**src/rtl/avalon_mm_master_if.sv**
```systemverilog
// Command, response and Avalon-MM bus signals between the sequencer, the master and the slave.
// The master modport is the initiator's view; the slave modport is the sequencer + slave side.
interface avalon_mm_master_if #(
    parameter int DW = 32,
    parameter int N  = DW / 8,
    parameter int AW = 32
);
    logic          cmd_valid;
    logic          cmd_ready;
    logic          cmd_write;
    logic [AW-1:0] cmd_addr;
    logic [DW-1:0] cmd_wdata;
    logic [N-1:0]  cmd_byteen;
    logic          rsp_valid;
    logic [DW-1:0] rsp_rdata;
    logic          rsp_error;
    logic [AW-1:0] address;
    logic          chipselect;
    logic          read;
    logic          write;
    logic [DW-1:0] writedata;
    logic [N-1:0]  byteenable;
    logic [DW-1:0] readdata;
    logic          waitrequest;

    modport master (
        input  cmd_valid, cmd_write, cmd_addr, cmd_wdata, cmd_byteen, readdata, waitrequest,
        output cmd_ready, rsp_valid, rsp_rdata, rsp_error,
        output address, chipselect, read, write, writedata, byteenable
    );

    modport slave (
        output cmd_valid, cmd_write, cmd_addr, cmd_wdata, cmd_byteen, readdata, waitrequest,
        input  cmd_ready, rsp_valid, rsp_rdata, rsp_error,
        input  address, chipselect, read, write, writedata, byteenable
    );
endinterface

```
**src/rtl/avalon_mm_master.sv**
```systemverilog
// Avalon-MM initiator: one command in flight, waitrequest-aware, with a bus-cycle timeout
// that aborts a stuck transfer and reports it through rsp_error.
//
// state    | meaning
// S_IDLE   | bus quiet, cmd_ready=1 (except first cycle after reset)
// S_ACCESS | transfer on the bus, waiting for waitrequest=0 or timeout
module avalon_mm_master #(
    parameter int DW      = 32,
    parameter int N       = DW / 8,
    parameter int AW      = 32,
    parameter int TIMEOUT = 64
) (
    input  logic                i_clk,
    input  logic                i_rst_n,
    avalon_mm_master_if.master  bus
);
    typedef enum logic {S_IDLE, S_ACCESS} state_t;

    localparam int CW = (TIMEOUT > 0) ? $clog2(TIMEOUT + 1) : 1;
    localparam logic [CW-1:0] CNT_LAST = CW'((TIMEOUT > 0) ? TIMEOUT - 1 : 0);

    state_t        r_state, w_state;
    logic [CW-1:0] r_cnt, w_cnt;
    logic          r_cmd_ready, w_cmd_ready;
    logic          r_cs, w_cs;
    logic          r_rd, w_rd;
    logic          r_wr, w_wr;
    logic [AW-1:0] r_addr, w_addr;
    logic [DW-1:0] r_wdata, w_wdata;
    logic [N-1:0]  r_be, w_be;
    logic          r_rsp_valid, w_rsp_valid;
    logic [DW-1:0] r_rsp_rdata, w_rsp_rdata;
    logic          r_rsp_error, w_rsp_error;

    always_ff @(posedge i_clk or negedge i_rst_n) begin
        if (!i_rst_n) begin
            r_state     <= S_IDLE;
            r_cnt       <= '0;
            r_cmd_ready <= 1'b0;
            r_cs        <= 1'b0;
            r_rd        <= 1'b0;
            r_wr        <= 1'b0;
            r_addr      <= '0;
            r_wdata     <= '0;
            r_be        <= '0;
            r_rsp_valid <= 1'b0;
            r_rsp_rdata <= '0;
            r_rsp_error <= 1'b0;
        end else begin
            r_state     <= w_state;
            r_cnt       <= w_cnt;
            r_cmd_ready <= w_cmd_ready;
            r_cs        <= w_cs;
            r_rd        <= w_rd;
            r_wr        <= w_wr;
            r_addr      <= w_addr;
            r_wdata     <= w_wdata;
            r_be        <= w_be;
            r_rsp_valid <= w_rsp_valid;
            r_rsp_rdata <= w_rsp_rdata;
            r_rsp_error <= w_rsp_error;
        end
    end

    always_comb begin
        w_state     = r_state;
        w_cnt       = r_cnt;
        w_cmd_ready = 1'b0;
        w_cs        = r_cs;
        w_rd        = r_rd;
        w_wr        = r_wr;
        w_addr      = r_addr;
        w_wdata     = r_wdata;
        w_be        = r_be;
        w_rsp_valid = 1'b0;
        w_rsp_rdata = r_rsp_rdata;
        w_rsp_error = r_rsp_error;
        case (r_state)
            S_IDLE: begin
                if (bus.cmd_valid && r_cmd_ready) begin
                    w_state = S_ACCESS;
                    w_cnt   = '0;
                    w_cs    = 1'b1;
                    w_rd    = ~bus.cmd_write;
                    w_wr    = bus.cmd_write;
                    w_addr  = bus.cmd_addr;
                    w_wdata = bus.cmd_wdata;
                    w_be    = bus.cmd_byteen;
                end else begin
                    w_cmd_ready = 1'b1;
                    w_cs        = 1'b0;
                    w_rd        = 1'b0;
                    w_wr        = 1'b0;
                    w_addr      = '0;
                    w_wdata     = '0;
                    w_be        = '0;
                end
            end
            S_ACCESS: begin
                // Completion and abort both drop the bus and re-open cmd_ready together
                // with rsp_valid, giving exactly one idle bus cycle between transfers.
                if (!bus.waitrequest || ((TIMEOUT != 0) && (r_cnt == CNT_LAST))) begin
                    w_state     = S_IDLE;
                    w_cmd_ready = 1'b1;
                    w_cs        = 1'b0;
                    w_rd        = 1'b0;
                    w_wr        = 1'b0;
                    w_addr      = '0;
                    w_wdata     = '0;
                    w_be        = '0;
                    w_rsp_valid = 1'b1;
                    w_rsp_error = bus.waitrequest;
                    w_rsp_rdata = (!bus.waitrequest && r_rd) ? bus.readdata : '0;
                end else begin
                    w_cnt = r_cnt + 1'b1;
                end
            end
            default: w_state = S_IDLE;
        endcase
    end

    assign bus.cmd_ready  = r_cmd_ready;
    assign bus.chipselect = r_cs;
    assign bus.read       = r_rd;
    assign bus.write      = r_wr;
    assign bus.address    = r_addr;
    assign bus.writedata  = r_wdata;
    assign bus.byteenable = r_be;
    assign bus.rsp_valid  = r_rsp_valid;
    assign bus.rsp_rdata  = r_rsp_rdata;
    assign bus.rsp_error  = r_rsp_error;
endmodule
```
**src/flat_wrapper.sv**
```systemverilog
// flat-port wrapper written by rule: the top's interface ports become plain ports
module avalon_mm_master_flat 
#(
    parameter int DW      = 32,
    parameter int N       = DW / 8,
    parameter int AW      = 32,
    parameter int TIMEOUT = 64
)
  (i_clk, i_rst_n, bus_cmd_valid, bus_cmd_write, bus_cmd_addr, bus_cmd_wdata, bus_cmd_byteen, bus_readdata, bus_waitrequest, bus_cmd_ready, bus_rsp_valid, bus_rsp_rdata, bus_rsp_error, bus_address, bus_chipselect, bus_read, bus_write, bus_writedata, bus_byteenable);
  avalon_mm_master_if #(.DW(DW), .N(N), .AW(AW)) bus_i ();
  input  logic i_clk;
  input  logic i_rst_n;
  input wire logic [$bits(bus_i.cmd_valid)-1:0] bus_cmd_valid;
  input wire logic [$bits(bus_i.cmd_write)-1:0] bus_cmd_write;
  input wire logic [$bits(bus_i.cmd_addr)-1:0] bus_cmd_addr;
  input wire logic [$bits(bus_i.cmd_wdata)-1:0] bus_cmd_wdata;
  input wire logic [$bits(bus_i.cmd_byteen)-1:0] bus_cmd_byteen;
  input wire logic [$bits(bus_i.readdata)-1:0] bus_readdata;
  input wire logic [$bits(bus_i.waitrequest)-1:0] bus_waitrequest;
  output wire logic [$bits(bus_i.cmd_ready)-1:0] bus_cmd_ready;
  output wire logic [$bits(bus_i.rsp_valid)-1:0] bus_rsp_valid;
  output wire logic [$bits(bus_i.rsp_rdata)-1:0] bus_rsp_rdata;
  output wire logic [$bits(bus_i.rsp_error)-1:0] bus_rsp_error;
  output wire logic [$bits(bus_i.address)-1:0] bus_address;
  output wire logic [$bits(bus_i.chipselect)-1:0] bus_chipselect;
  output wire logic [$bits(bus_i.read)-1:0] bus_read;
  output wire logic [$bits(bus_i.write)-1:0] bus_write;
  output wire logic [$bits(bus_i.writedata)-1:0] bus_writedata;
  output wire logic [$bits(bus_i.byteenable)-1:0] bus_byteenable;
  assign bus_i.cmd_valid = bus_cmd_valid;
  assign bus_i.cmd_write = bus_cmd_write;
  assign bus_i.cmd_addr = bus_cmd_addr;
  assign bus_i.cmd_wdata = bus_cmd_wdata;
  assign bus_i.cmd_byteen = bus_cmd_byteen;
  assign bus_i.readdata = bus_readdata;
  assign bus_i.waitrequest = bus_waitrequest;
  assign bus_cmd_ready = bus_i.cmd_ready;
  assign bus_rsp_valid = bus_i.rsp_valid;
  assign bus_rsp_rdata = bus_i.rsp_rdata;
  assign bus_rsp_error = bus_i.rsp_error;
  assign bus_address = bus_i.address;
  assign bus_chipselect = bus_i.chipselect;
  assign bus_read = bus_i.read;
  assign bus_write = bus_i.write;
  assign bus_writedata = bus_i.writedata;
  assign bus_byteenable = bus_i.byteenable;
  avalon_mm_master #(.DW(DW), .N(N), .AW(AW), .TIMEOUT(TIMEOUT)) u_core (.i_clk(i_clk), .i_rst_n(i_rst_n), .bus(bus_i));
endmodule
```
**config.mk**
```make
export PLATFORM = asap7
export DESIGN_NAME = avalon_mm_master_flat
export DESIGN_NICKNAME = d
export VERILOG_FILES = /design/src/rtl/avalon_mm_master_if.sv /design/src/rtl/avalon_mm_master.sv /design/src/flat_wrapper.sv
export SDC_FILE = /design/constraint.sdc
export NUM_CORES = 1
export LEC_CHECK = 0
export BUFFER_PORTS_ARGS = -buffer_cell BUFx2_ASAP7_75t_R
export CORE_ASPECT_RATIO = 0.6
export CORE_UTILIZATION = 32
export CORNER = WC
export DETAILED_ROUTE_END_ITERATION = 6
export PLACE_DENSITY = 0.55
export REMOVE_ABC_BUFFERS = 1
export SETUP_SLACK_MARGIN = 50.0
export SYNTH_ARGS = -nofsm -noshare
export SYNTH_HDL_FRONTEND = slang
export SYNTH_SLANG_ARGS = --single-unit
```
**constraint.sdc**
```tcl
# times in ps, capacitances in fF
create_clock -name i_clk -period 890 [get_ports i_clk]
set_input_delay 89 -clock i_clk [delete_from_list [all_inputs] [get_ports i_clk]]
set_output_delay 89 -clock i_clk [all_outputs]
set_load 10 [all_outputs]
```
==> summary.txt, run 1 <==
STA
  – # setup viols final: 0
  – Setup ws final: 305 ps
  – RSZ-0062 raised after global routing: false
  – FMAX: 1710 MHz
  – Slew @ Worst Pin: 263 ps
  – Hold Fails Final Rpt: 0
  – Fin. max-slew vios: 0
  – Final period utilization: 0.657
  – Final Skew: 7.68 ps
  – Fin crit period: 585 ps
  – Setup_tns: 0 ps
  – Slew headroom: 0.178

Power
  – Combinational share of power: 0.423
  – Internal: 275 uW
  – Power Density: 4810 mW/mm^2
  – Flop pwr share: 0.282
  – Net Sw Frac: 0.442
  – Clock Power Share: 0.295
  – Leakage: 1060 nW
  – P_sw: 218 uW
  – Peak supply drop: 1.29 mV

Drt
  – DR DRC count: 0
  – Antenna-violating nets left: 0
  – Routed WL: 1880 um
  – Vias/cell: 6.40
  – First-pass iteration count of the detailed router: 4
  – Post-DR wirelength/cell: 1.98 um
  – Initial DRC Count: 144
  – Vias: 6094

Yosys
  – Top cells by area, synth: DFFASRHQNx1, AO32x1, BUFx2
  – Number of synthesized register bits: 114
  – Cell area after synthesis: 76.3 um^2
  – Cells after synthesis: 538
  – Sequential fraction of the synthesis area: 0.566
  – Top-area cell type share of the netlist area: 0.566
  – Area leader, netlist: DFFASRHQNx1
  – Synth warn: 1
  – Mean Syn Cell Area: 0.142 um^2
  – Synth cell types: 23

Global routing
  – First-pass GRT wire length: 2930 um
  – GR Overflow Total: 0
  – Vias in the first global route: 5706
  – Largest net degree at the start of global routing: 71
  – GRT Resource Usage Total: 0.0757

Setup path
  – Arrival time at the worst endpoint: 694 ps
  – CP Max Fanout: 57
  – Worst-path cell chain: OR5x1 > OR3x1 > BUFx2 > AO33x2
  – Reg2reg start: u_core.r_cnt[2]
  – Critical path type: register to register
  – Worst Setup SP: u_core.r_cnt[2]
  – CP Launch Type: register
  – Slowest stage cell, crit path: BUFx2
  – Max incr delay on CP: 128 ps
  – Critical path required time: 999 ps
  – Worst setup EP type: register

Clock network
  – Clock Pin Slew Worst Setup and Hold Paths: 22 ps
  – Clk Tree Root Cell: BUFx4
  – Post-cts repair resize count: 0
  – Worst skew pair latency: 123 ps
  – Post-CTS setup buffer count: 0
  – CTS Buf Count: 17
  – H-tree levels: 4
  – Worst-case clock buffer depth: 2
  – Clk sinks: 114
  – TritonCTS clock tree: built

Cells and area
  – Share of cells above drive strength 1: 0.383
  – Area growth from synthesis to layout: 34.6%
  – Final Net Count: 956
  – N_diodes: 0

Floorplan
  – # rows: 44
  – Die area: 306 um^2
  – Die width: 21.9 um
  – Initial Utilization: 0.323
  – Io pins: 211
  – Die Ht: 14.0 um
  – Core Area: 236 um^2

Place
  – Routability Congestion: 0.541
  – Dpl ws: 321 ps
  – DPL Wire Length: 1270 um
  – Port Buf Inserts: 210

Flow run
  – Max Cap Viol: 0

Min path
  – Min-delay worst type: input port to register
  – Origin of the worst min-delay path: bus_readdata[2]

Run status
  – Outcome: finished, final reports clean
[cell usage after synthesis]
library cell	count
INVx1	150
DFFASRHQNx1	114
BUFx2	106
AO32x1	70
OR4x1	33
OAI21x1	32
AND3x1	6
AO221x2	5
NOR2x1	4
AND4x1	2
AOI21x1	2
OR2x2	2
OR3x1	2
AND2x2	1
AND5x1	1
AO21x1	1
AO33x2	1
AOI211x1	1
BUFx3	1
BUFx6f	1
OA21x2	1
OR5x1	1
TIEHIx1	1
[per-layer routing]
layer / up-vias / GRT usage / wire length (um)
M4: 160 / 0.0346 / 197
M1: 2229 / - / -
M6: 0 / 0 / 0
M7: - / 0 / 0
M5: 0 / 0.0304 / 108
M2: 3283 / 0.178 / 739
M3: 422 / 0.132 / 836
[power groups by stage]
stage / Combinational (mW) / Clock, mW / Sequential, mW
after floorplan: 0.151 / 0 / 0.144
after CTS: 0.210 / 0.148 / 0.140
after global routing: 0.217 / 0.153 / 0.141
final: 0.209 / 0.146 / 0.139
after detailed placement: 0.206 / 0 / 0.141
after global placement: 0.206 / 0 / 0.141
[cells by family after synthesis]
| group | Yosys count | share of synthesized area |
|---|---|---|
| buf+inv | 258 | 0.190 |
| flops | 114 | 0.566 |
| other cells | 1 | 0.000573 |
| simple gates | 52 | 0.0670 |
| compound gates | 113 | 0.176 |
[layout make-up]
cell class | instances | area [um^2]
Clock buffer | 28 | 5.26
Clock inverter | 4 | 0.350
Fill cell | 1236 | 133
Inverter | 150 | 6.56
Multi-Input combinational cell | 165 | 18.6
Sequential cell | 114 | 43.2
Tap cell | 88 | 2.57
Tie cell | 114 | 4.99
Timing Repair Buffer | 289 | 21.2
[cell usage in the layout, fill, tap and decap left out, drive strengths merged, types with 2 or more instances in the layout]
master,instances
DFFASRHQN,114
AND4,2
OR2,2
TIEHI,114
AO32,70
INV,154
OR4,33
BUF,317
AOI21,2
AND3,6
OAI21,32
AO221,5
OR3,2
NOR2,4
[per-stage QoR]
step	instance area (um^2)	util	hold slack, ps	total power, mW	std cells
finish	103	0.435	10.1	0.494	952
global route	103	0.435	1.98	0.511	952
CTS	103	0.435	5.89	0.498	951
detailed placement	92.0	0.390	81.9	0.347	849
global placement	92.0	0.390	81.3	0.347	849
floorplan	73.3	-	60.8	0.296	543
[final timing paths]
kind	endpoint	slack (ps)	cells after the start
worst min-delay path	u_core.bus.rsp_rdata[2]	10	4
min in group asynchronous	u_core.bus.address[30]	32	3
worst max-delay path	u_core.bus.chipselect	305	4
max in group asynchronous	u_core.r_cnt[0]	656	4
worst min register to register	u_core.bus.rsp_rdata[3]	81	1
worst max register to register	u_core.bus.chipselect	305	4
[worst max-delay path: cells and delay by family (launching register included)]
kind / cells / cell delay (ps)
and+or+nand+nor: 2 / 199
buffers and inverters: 1 / 128
DFF: 1 / 118
AOI/OAI and AO/OA: 1 / 103
[sequential cells by signal, indices dropped and copies added (netlist names)]
signal / count
u_core.bus.address: 32
u_core.bus.rsp_rdata: 32
u_core.bus.writedata: 32
u_core.r_cnt: 7
u_core.bus.byteenable: 4
u_core.bus.chipselect: 1
u_core.bus.cmd_ready: 1
u_core.bus.read: 1
u_core.bus.rsp_error: 1
u_core.bus.rsp_valid: 1
u_core.bus.write: 1
u_core.r_state: 1
[timing repair]
item,4_1_cts,5_1_grt
setup endpoints to repair,0,0
hold buffers,70,1
hold endpoints to repair,113,1
Power figures use the tool's default switching activity.
==> run 2, diff against run 1 <==
clock period = 610 ps   (was 890 ps; I/O delays follow)
==> run 2 against run 1 <==
Net effect: die area stayed put; register-to-register slack worse by 190 ps; combinational power is 50% higher; sequential cell count stayed put; clock power is 35% higher; design area is 7.1% higher; total power is 45% higher; critical path type unchanged; largest power group unchanged.
==> summary.txt, run 2 (synthesized netlist as in run 1, its figures left out) <==
Cells and area
  – Area growth from synthesis to layout: 44.2%
  – N_diodes: 0
  – Most frequent cells in the layout: BUFx2, INVx1, DFFASRHQNx1, TIEHIx1, AO32x1
  – Final instance area: 110 um^2
  – Commonest non-fill, non-tap cell in the layout: BUFx2
  – Share of cells above drive strength 1: 0.449
  – Final Net Count: 1061

Setup path
  – Critical path type: register to register
  – CP Max Fanout: 74
  – CP Launch Type: register
  – Crit Reg-Reg Endpoint: u_core.r_cnt[1]
  – Critical Path End: u_core.r_cnt[1]
  – Reg2reg start: u_core.r_cnt[2]
  – Arrival time at the worst endpoint: 587 ps
  – Worst Setup SP: u_core.r_cnt[2]
  – Critical path required time: 698 ps
  – R2R setup slack: 111 ps
  – FF-to-FF path depth: 5
  – Worst setup EP type: register

STA
  – FMAX: 2000 MHz
  – Slew headroom: 0.336
  – Slew @ Worst Pin: 212 ps
  – Final period utilization: 0.818
  – Final Skew: 7.22 ps
  – Hold Fails Final Rpt: 0
  – # setup viols final: 0
  – Fin. max-slew vios: 0
  – RSZ-0062 raised after global routing: false
  – Fin crit period: 499 ps
  – Hold slack final: 3.26 ps

Global routing
  – Vias in the first global route: 6195
  – Largest net degree at the start of global routing: 75
  – GR Overflow Total: 0
  – GRT Resource Usage Total: 0.0761
  – First-pass GRT wire length: 3000 um

Clock network
  – TritonCTS clock tree: built
  – Post-CTS setup buffer count: 0
  – Clock Pin Slew Worst Setup and Hold Paths: 20 ps
  – Worst-case clock buffer depth: 2
  – # hold bufs at CTS: 173
  – Post-cts repair resize count: 0
  – H-tree levels: 4
  – Clk sinks: 114
  – Clk Tree Root Cell: BUFx4
  – CTS Buf Count: 17
  – Worst skew pair latency: 121 ps

Place
  – DPL Wire Length: 1250 um
  – Routability Congestion: 0.555
  – Port Buf Inserts: 210
  – DP Area: 92.3 um^2

Power
  – Net Sw Frac: 0.441
  – P_sw: 315 uW
  – Leakage: 1150 nW
  – Peak supply drop: 2.00 mV
  – Power Density: 6490 mW/mm^2
  – Clock Power Share: 0.276
  – Combinational share of power: 0.440
  – Internal: 398 uW
  – Flop pwr share: 0.284

Floorplan
  – # rows: 44
  – Die Ht: 14.0 um
  – Core Area: 236 um^2
  – Initial Utilization: 0.323
  – Io pins: 211
  – Die area: 306 um^2
  – Die width: 21.9 um

Min path
  – Min-delay worst type: input port to async pin

Drt
  – Post-DR wirelength/cell: 1.77 um
  – Vias: 6458
  – First-pass iteration count of the detailed router: 4
  – Vias/cell: 6.12
  – Routed WL: 1860 um
  – DR DRC count: 0
  – Antenna-violating nets left: 0
  – Initial DRC Count: 155

Flow run
  – Max Cap Viol: 0

Run status
  – Outcome: finished, final reports clean
[run 2: cell types whose count changed in the layout (fill, tap and decap cells not counted), sizes merged]
cell / before / now
INV: 154 / 152
BUF: 317 / 422
[run 2: area by class of cell]
cell class | count | area (um^2)
tap | 88 | 2.57
timing repair buffer | 394 | 29.1
tie | 114 | 4.99
multi-input combinational | 165 | 18.6
clock inverter | 2 | 0.160
inverter | 150 | 6.56
sequential | 114 | 43.2
clock buffer | 28 | 4.97
fill | 1229 | 126
[run 2: worst min path at each step]
stage / start / to / slack (ps) / cells after the start
after floorplan: i_rst_n / u_core.bus.address[0] / 33 / 0
after global placement: u_core.bus.rsp_rdata[29] / u_core.bus.rsp_rdata[29] / 82 / 1
final: i_rst_n / u_core.bus.writedata[4] / 3 / 2
after global routing: bus_cmd_valid / u_core.bus.chipselect / 3 / 3
after detailed placement: u_core.bus.rsp_rdata[28] / u_core.bus.rsp_rdata[28] / 82 / 1
after CTS: bus_cmd_write / u_core.bus.write / 0.4 / 3
[run 2: stage by stage]
step | TNS [ps] | power, mW | instances | util | worst slack [ps]
final | 0 | 0.715 | 1055 | 0.466 | 111
after global routing | 0 | 0.740 | 1055 | 0.466 | 95.4
after CTS | 0 | 0.720 | 1054 | 0.466 | 110
after detailed placement | 0 | 0.506 | 851 | 0.391 | 115
after global placement | 0 | 0.506 | 851 | 0.391 | 119
after floorplan | -8110 | 0.431 | 543 | - | -183
[run 2: critical path, stage by stage (launching register included)]
cell	delay (ps)
DFFASRHQNx1	118
OR5x1	90
OR3x1	60
BUFx6f	58
AOI21x1	65
AO221x2	66
[run 2: routing by layer]
metal / vias up / global-route usage / wire, um
M7: - / 0 / 0
M6: 0 / 0 / 0
M5: 0 / 0.0304 / 110
M4: 158 / 0.0331 / 202
M3: 441 / 0.133 / 822
M2: 3422 / 0.181 / 728
M1: 2437 / - / -
[run 2: power by group through the flow]
stage / registers (mW) / clock network [mW] / logic [mW]
floorplan: 0.211 / 0 / 0.220
global placement: 0.206 / 0 / 0.301
detailed placement: 0.206 / 0 / 0.300
CTS: 0.203 / 0.201 / 0.316
global route: 0.205 / 0.208 / 0.326
finish: 0.203 / 0.197 / 0.314
==> run 3, diff against run 2 <==
clock period = 485 ps   (was 610 ps; I/O delays follow)
==> run 3 against run 2 <==
Net effect: via count rose by 4.4%; clock-buffer cell count shrank 3; core utilization rose by 1.8 points; setup slack worse by 56 ps; register-to-register slack worse by 56 ps; largest power group unchanged; die area stayed put; total power grew 27%.
==> summary.txt, run 3 (synthesized netlist as in run 1, its figures left out) <==
Setup path
  – Worst setup EP type: register
  – Arrival time at the worst endpoint: 538 ps
  – CP Max Fanout: 73
  – CP Launch Type: register
  – Critical path type: register to register
  – Critical path required time: 593 ps

STA
  – Final period utilization: 0.886
  – Fin crit period: 430 ps
  – Slew headroom: 0.285
  – RSZ-0062 raised after global routing: true
  – Slew @ Worst Pin: 229 ps
  – FMAX: 2330 MHz
  – Setup ws final: 55.1 ps
  – Hold Fails Final Rpt: 0
  – Fin. max-slew vios: 0
  – Final Skew: 7.76 ps
  – # setup viols final: 0

Drt
  – WL M2: 762 um
  – WL M3: 910 um
  – Routed WL: 2000 um
  – Antenna-violating nets left: 0
  – DR DRC count: 0
  – Vias/cell: 6.08
  – Vias: 6744
  – Initial DRC Count: 178
  – Post-DR wirelength/cell: 1.80 um
  – M4 routed WL: 213 um
  – First-pass iteration count of the detailed router: 4

Place
  – Routability Congestion: 0.542
  – Port Buf Inserts: 210
  – Cells after DPL: 859
  – DPL Wire Length: 1290 um
  – Dpl ws: 49.5 ps

Power
  – Net Sw Frac: 0.449
  – P_sw: 408 uW
  – Power Density: 7960 mW/mm^2
  – Leakage: 1210 nW
  – Internal: 500 uW
  – Combinational share of power: 0.451
  – Clock Power Share: 0.272
  – Peak supply drop: 2.55 mV
  – Flop pwr share: 0.278

Floorplan
  – Core Area: 236 um^2
  – Die Ht: 14.0 um
  – # rows: 44
  – Die area: 306 um^2
  – Die width: 21.9 um
  – Initial Utilization: 0.323
  – Io pins: 211

Clock network
  – Clock Pin Slew Worst Setup and Hold Paths: 21 ps
  – Worst skew pair latency: 122 ps
  – Clk sinks: 114
  – Worst-case clock buffer depth: 2
  – Clk Tree Root Cell: BUFx4
  – CTS Buf Count: 17
  – TritonCTS clock tree: built
  – H-tree levels: 4

Global routing
  – GR Overflow Total: 0
  – GRT Resource Usage Total: 0.0785
  – Vias in the first global route: 6335
  – Largest net degree at the start of global routing: 74
  – First-pass GRT wire length: 3080 um

Cells and area
  – N_diodes: 0
  – Most frequent cells in the layout: BUFx2, INVx1, DFFASRHQNx1, TIEHIx1, AO32x1
  – Filler instances: 1240
  – Final Util: 0.484
  – Commonest non-fill, non-tap cell in the layout: BUFx2
  – Share of cells above drive strength 1: 0.478
  – Final Net Count: 1114
  – Final std cells w/o fill: 1110
  – Area growth from synthesis to layout: 49.6%

Min path
  – Min-delay worst type: input port to register

Flow run
  – Max Cap Viol: 0

Run status
  – Outcome: finished, final reports clean
## run 3: through the flow
stage	setup TNS [ps]	power, mW	instance area (um^2)	hold slack, ps
final	0	0.909	114	7.60
after detailed placement	0	0.642	92.9	81.7
after global routing	0	0.940	114	0.0108
after floorplan	-22304	0.542	73.3	20.3
after global placement	0	0.642	92.9	81.6
after CTS	0	0.910	111	-32.5
## run 3: what timing repair did
item | in CTS | in global routing
hold buffers | 179 | 39
setup buffers | 0 | 1
hold endpoints to repair | 167 | 32
endpoints found under the setup margin | 2 | 15
pin swaps | 0 | 0
## run 3: power groups by stage
stage / sequential, mW / clock, mW / combinational (mW)
6_report: 0.252 / 0.247 / 0.410
3_3_place_gp: 0.255 / 0 / 0.387
3_5_place_dp: 0.256 / 0 / 0.387
5_1_grt: 0.255 / 0.260 / 0.425
2_1_floorplan: 0.265 / 0 / 0.277
4_1_cts: 0.252 / 0.251 / 0.407
## run 3: worst max-delay path, stage by stage (launching register included)
cell and delay [ps]:
DFFASRHQNx1 106, OR5x1 89, OR3x1 67, BUFx10 65, AND3x1 37, AO221x2 50
## run 3: area by class of cell
type	count	area (um^2)	share of cell area
Clock buffer	25	4.59	0.0402
Clock inverter	7	0.554	0.00485
Inverter	150	6.56	0.0574
Multi-Input combinational cell	165	18.6	0.162
Sequential cell	114	43.2	0.378
Tap cell	88	2.57	0.0225
Tie cell	114	4.99	0.0437
Timing Repair Buffer	447	33.2	0.291
## run 3: layer usage
metal / GRT usage / up-vias / part of all wire
M1: - / 2545 / -
M2: 0.177 / 3602 / 0.38
M3: 0.146 / 442 / 0.46
M4: 0.0342 / 155 / 0.11
M5: 0.0300 / 0 / 0.054
M6: 0 / 0 / 0
M7: 0 / - / 0
## run 3: worst paths after layout
path / to / from / cells past startpoint / slack (ps)
worst max register to register: u_core.r_cnt[1] / u_core.r_cnt[4] / 5 / 55
worst min-delay path: u_core.bus.writedata[12] / bus_cmd_wdata[12] / 4 / 8
min in group asynchronous: u_core.bus.write / i_rst_n / 5 / 26
worst max-delay path: u_core.r_cnt[1] / u_core.r_cnt[4] / 5 / 55
worst min register to register: u_core.bus.rsp_rdata[3] / u_core.bus.rsp_rdata[3] / 1 / 81
max in group asynchronous: u_core.bus.address[20] / i_rst_n / 5 / 374
